`src/rtl/muller_c_pipeline.sv`:
```
// Clock-synchronous Muller C-element micropipeline: DEPTH stages of two-phase
// req/ack handshaking carrying WIDTH-bit bundled data, with occupancy and protocol checks.
module muller_c_pipeline #(
    parameter int unsigned WIDTH = 8,
    parameter int unsigned DEPTH = 4
) (
    input  logic                         wb_clk_i,
    input  logic                         wb_rst_i,
    input  logic                         in_req,
    input  logic [WIDTH-1:0]             in_data,
    output logic                         in_ack,
    output logic                         out_req,
    output logic [WIDTH-1:0]             out_data,
    input  logic                         out_ack,
    output logic [DEPTH-1:0]             c_state,
    output logic [$clog2(DEPTH+1)-1:0]   occupancy,
    output logic                         proto_err
);

    localparam int unsigned OCC_W = $clog2(DEPTH+1);

    logic [DEPTH-1:0] c_q, c_d;
    logic [WIDTH-1:0] d_q [DEPTH];
    logic [WIDTH-1:0] d_d [DEPTH];
    logic             in_req_q, in_req_d;
    logic             out_ack_q, out_ack_d;
    logic             proto_err_q, proto_err_d;

    logic [DEPTH-1:0] a_vec;
    logic [DEPTH-1:0] b_vec;
    logic [DEPTH-1:0] next_vec;
    logic [DEPTH-1:0] held;
    logic [WIDTH-1:0] d_src [DEPTH];
    logic [OCC_W-1:0] occ_sum;
    logic             in_err;
    logic             out_err;

    // Neighbour views of the chain built as shifted vectors so every stage sees only pre-edge state.
    always_comb begin
        a_vec    = {c_q[DEPTH-2:0], in_req};
        next_vec = {out_ack, c_q[DEPTH-1:1]};
        b_vec    = ~next_vec;
        held     = c_q ^ next_vec;

        d_src[0] = in_data;
        for (int unsigned i = 1; i < DEPTH; i++) begin
            d_src[i] = d_q[i-1];
        end

        c_d = c_q;
        d_d = d_q;
        for (int unsigned i = 0; i < DEPTH; i++) begin
            if (a_vec[i] == b_vec[i]) begin
                c_d[i] = a_vec[i];
            end
            if (c_d[i] != c_q[i]) begin
                d_d[i] = d_src[i];
            end
        end

        occ_sum = '0;
        for (int unsigned i = 0; i < DEPTH; i++) begin
            occ_sum = occ_sum + OCC_W'(held[i]);
        end
    end

    // Sender toggling before its last request was acknowledged, or consumer acking nothing.
    always_comb begin
        in_err      = (in_req != in_req_q) && (in_req_q != c_q[0]);
        out_err     = (out_ack != out_ack_q) && (c_q[DEPTH-1] == out_ack_q);
        in_req_d    = in_req;
        out_ack_d   = out_ack;
        proto_err_d = proto_err_q | in_err | out_err;
    end

    always_ff @(posedge wb_clk_i) begin
        if (wb_rst_i) begin
            c_q         <= '0;
            in_req_q    <= 1'b0;
            out_ack_q   <= 1'b0;
            proto_err_q <= 1'b0;
            for (int unsigned i = 0; i < DEPTH; i++) begin
                d_q[i] <= '0;
            end
        end else begin
            c_q         <= c_d;
            in_req_q    <= in_req_d;
            out_ack_q   <= out_ack_d;
            proto_err_q <= proto_err_d;
            for (int unsigned i = 0; i < DEPTH; i++) begin
                d_q[i] <= d_d[i];
            end
        end
    end

    assign in_ack    = c_q[0];
    assign out_req   = c_q[DEPTH-1];
    assign out_data  = d_q[DEPTH-1];
    assign c_state   = c_q;
    assign occupancy = occ_sum;
    assign proto_err = proto_err_q;

endmodule
```
`config.mk`:
```
export PLATFORM = asap7
export DESIGN_NAME = muller_c_pipeline
export DESIGN_NICKNAME = d
export VERILOG_FILES = /design/src/rtl/muller_c_pipeline.sv
export SDC_FILE = /design/constraint.sdc
export NUM_CORES = 1
export LEC_CHECK = 0
export BUFFER_PORTS_ARGS = -buffer_cell BUFx2_ASAP7_75t_R
export CAP_MARGIN = 25
export CORE_AREA = 1 1 8.3 8.5
export CORNER = BC
export CTS_BUF_LIST = BUFx4_ASAP7_75t_R
export DETAILED_ROUTE_END_ITERATION = 16
export DIE_AREA = 0 0 9.3 9.5
export GPL_TIMING_DRIVEN = 0
export PLACE_DENSITY = 0.78
export SLEW_MARGIN = 30
export SYNTH_ARGS = -nofsm -noshare
export SYNTH_HDL_FRONTEND = slang
export SYNTH_SLANG_ARGS = --single-unit
```
`constraint.sdc`:
```
# times in ps, capacitances in fF
create_clock -name wb_clk_i -period 180 [get_ports wb_clk_i]
set_clock_uncertainty 10 [all_clocks]
set_input_delay 36 -clock wb_clk_i [delete_from_list [all_inputs] [get_ports wb_clk_i]]
set_output_delay 36 -clock wb_clk_i [all_outputs]
set_load 1 [all_outputs]
```
==> summary.log <==
[setup_path] kind of critical path flip-flop to output pin
[hold_path] class of the tightest hold or removal check primary input to flip-flop
[timing] final total negative setup slack -396.9 ps
[status] failing checks negative setup slack
[grt] via count of the first global-routing pass 1571
[grt] pin count of the biggest net entering global routing 14
[pwr] power share of the clock group 0.231
[final_layout] fraction of final layout cells with drive strength greater than 1 0.4741
[synthesis] synthesized instance count 200
[synthesis] average footprint of a synthesized cell 0.1363 um2
[setup_path] worst r2r path cells 10
[detailed_routing] total via count in the routed design 1769
[placement] number of port buffers 26
[final_layout] layout overhead on the synthesized area 22.94%
[die] Core Area 52.75 um2
[grt] Overflow after GRT 0
[clocking] clock net sink count 39
[detailed_routing] final WL 396 um
[setup_path] Critical Path Source Type flip-flop
[timing] RSZ-0062 raised after global routing yes
[timing] Hold Vio Cnt, Final 0
[detailed_routing] 1st-iter DRT viols 15
[clocking] deepest clock path buffer count 2
[detailed_routing] routed len/inst 1.298 um
[pwr] portion of total power attributed to combinational logic 0.290
[clocking] Skew-Pair Late Insertion Delay 41 ps
[die] num ports 30
[pwr] static power due to leakage 22.62 nW
[die] Die Ht 9.500 um
[setup_path] data required time at the worst endpoint 134 ps
[timing] shortest clock period the worst path allows after layout 232.1 ps
[timing] timing-limited maximum frequency 4.309 GHz
[placement] dpl hpwl 281.4 um
[status] status finished with violations
[timing] Tightest Pin Transition 40.45 ps
[detailed_routing] Avg Vias per Cell 5.800
[synthesis] net count after synthesis 212
[final_layout] # diodes 0
[synthesis] warning count from the yosys run 1
[setup_path] cell with the largest stage delay on the worst path DFFHQNx1
[synthesis] combined area of all synthesized cells 27.27 um2
[synthesis] area share of the largest cell type after synthesis 0.4171
[die] Site Rows 27
[detailed_routing] routed length on M2 162 um
[synthesis] number of unique standard cell types used by synthesis 26
[timing] # setup viols final 15
[die] area of the die 88.35 um2
[synthesis] top post-synthesis cells by area DFFHQNx1 42%, AOI211x1 9.0%, OA211x2 8.6%
[grt] total track usage 0.05736
[setup_path] Crit Path Max Fanout 5
[die] starting density of the core 0.5169
[setup_path] cell-by-cell trace of the critical path BUFx6f, INVx5, BUFx12f, OA211x2, OR4x1, NAND2x1, BUFx3
[synthesis] part of the Yosys area used for sequential elements 0.4171
[final_layout] fillers 273
[synthesis] cell type contributing the most total cell area after synthesis DFFHQNx1
[detailed_routing] M4 layer wire length in the routed design 32 um
[clocking] H-tree depth 2
[setup_path] critical path's largest stage delay 40 ps
[setup_path] CP endpoint kind output pin
[timing] Slew HR 0.8736
[clocking] number of clock buffers inserted by TritonCTS 5
[final_layout] Final #Nets 262
[detailed_routing] remaining antenna violation count after routing 0
[die] die extent in x 9.300 um
[setup_path] Arr. time, crit path 186 ps
[pwr] switching portion of total power 0.2859
[placement] Final Wtd Congestion 0.5051
[pwr] sequential cell fraction of total power 0.479
[synthesis] FF+latch count, synth 39
[grt] wire length of the first global-routing pass 656 um
[hold_path] Min-Delay Path Depth 2
[final_layout] most frequent standard cell in the layout excluding fill and tap cells DFFHQNx1
[clocking] Clk pin slew, worst setup/hold paths 18 ps
[final_layout] commonest cells after routing, fill and taps aside 39 x DFFHQNx1, 37 x BUFx2, 22 x INVx1, 21 x BUFx3, 20 x OA211x2
[pwr] Power Dens Cells 24770 nW/um2
[pwr] Sw Pwr 0.2374 mW
[clocking] clock tree from TritonCTS built
[detailed_routing] # DRC 0
[clocking] Clk Tree Root Cell BUFx4
[timing] final critical-path setup slack -52.06 ps
[detailed_routing] number of search-and-repair iterations in the first detailed-routing pass 4
[run] maximum capacitance violations 0
[pwr] Internal Power 0.5929 mW
[detailed_routing] M3 Routed Length 180 um
[final_layout] final core utilization 0.6354
[timing] final slew viol count 0
[timing] final hold slack 2.573 ps
[pwr] Max VDD drop 5441 uV
[timing] Final Cycle Share 1.289
-- metal layers --
metal | GRT usage | share of wire | up-vias
M3 | 0.1055 | 0.45 | 84
M2 | 0.1234 | 0.41 | 897
M6 | 0 | 0 | 0
M1 | - | - | 769
M5 | 0.03041 | 0.048 | 0
M4 | 0.02251 | 0.081 | 19
M7 | 0 | 0 | -
-- area by class of cell --
class                      count  area, um2  share of cell area
inverter                      26      1.327             0.03958
buffer                        28      3.018             0.09004
clock buffer                   5     0.5103             0.01522
multi-input combinational    106      11.69              0.3488
tap                           54      1.575             0.04698
timing repair buffer          44      3.791              0.1131
clock inverter                 3     0.2333            0.006960
sequential                    39      11.37              0.3393
-- cells in the mapped netlist --
master and n:
BUFx12f 1, XNOR2x2 1, BUFx3 9, AND2x2 6, BUFx4f 1, OR3x1 7, DFFHQNx1 39, INVx5 1
NAND2x1 10, INVx4 2, OA211x2 20, BUFx10 2, INVx3 1, NAND2x2 3, AOI211x1 14, AND3x1 18
AND4x1 4, OA21x2 1, INVx1 22, AO21x1 12, BUFx2 14, NOR3x1 1, MAJx2 4, OR4x1 3
BUFx6f 2, NOR2x1 2
-- sequential cells by signal, indices dropped and copies added, names as in the netlist --
signal     cells
proto_err      1
in_req_q       1
out_ack_q      1
c_state        4
d_q           24
out_data       8
-- stage by stage --
step / cells / power, mW / setup WS (ps) / instance area [um2]
after global routing: 305 / 0.8558 / -56.43 / 33.52
after detailed placement: 280 / 0.6200 / -15.19 / 30.73
after CTS: 294 / 0.8161 / -53.64 / 32.29
after global placement: 280 / 0.6181 / -14.32 / 30.73
final: 305 / 0.8304 / -52.06 / 33.52
after floorplan: 200 / 0.5874 / 1.246 / 27.26
-- worst max-delay path, delay by kind of cell, from the launching register on --
family                 cells  cell delay, ps
DFF                        1              40
buffers and inverters      4              46
and+or+nand+nor            2              33
AOI/OAI and AO/OA          1              24
-- cells by family (layout without fill, tap and decap cells) --
kind of cell	Yosys count	count (layout)	synth area share
buffers and inverters	55	106	0.1540
AOI/OAI and AO/OA	47	47	0.2176
and+or+nand+nor	54	54	0.1861
DFF	39	39	0.4171
xor gates and xnor gates	1	1	0.005882
adders and majority gates	4	4	0.01925
-- worst paths after layout --
path | start | end | slack, ps
max | c_state[0] | occupancy[1] | -52
min | in_data[6] | d_q[30] | 3
max reg2reg | c_state[0] | d_q[24] | -27
min reg2reg | d_q[19] | d_q[11] | 27
-- power groups by stage --
stage	Sequential (mW)	Clock [mW]	Combinational, mW
after floorplan	0.408	0	0.179
after global placement	0.409	0	0.209
after detailed placement	0.410	0	0.210
after CTS	0.398	0.194	0.224
after global routing	0.399	0.204	0.252
final	0.398	0.192	0.241
-- repair_timing --
item                                    in CTS  in global routing
hold buffers                                 1                  1
endpoints found under the hold margin        5                  1
resized for setup                            7                 10
pin swaps                                   16                  6
setup buffers                                5                 10
gates cloned                                 1                  0
endpoints found under the setup margin       8                 22
(Power assumes the default switching activity.)
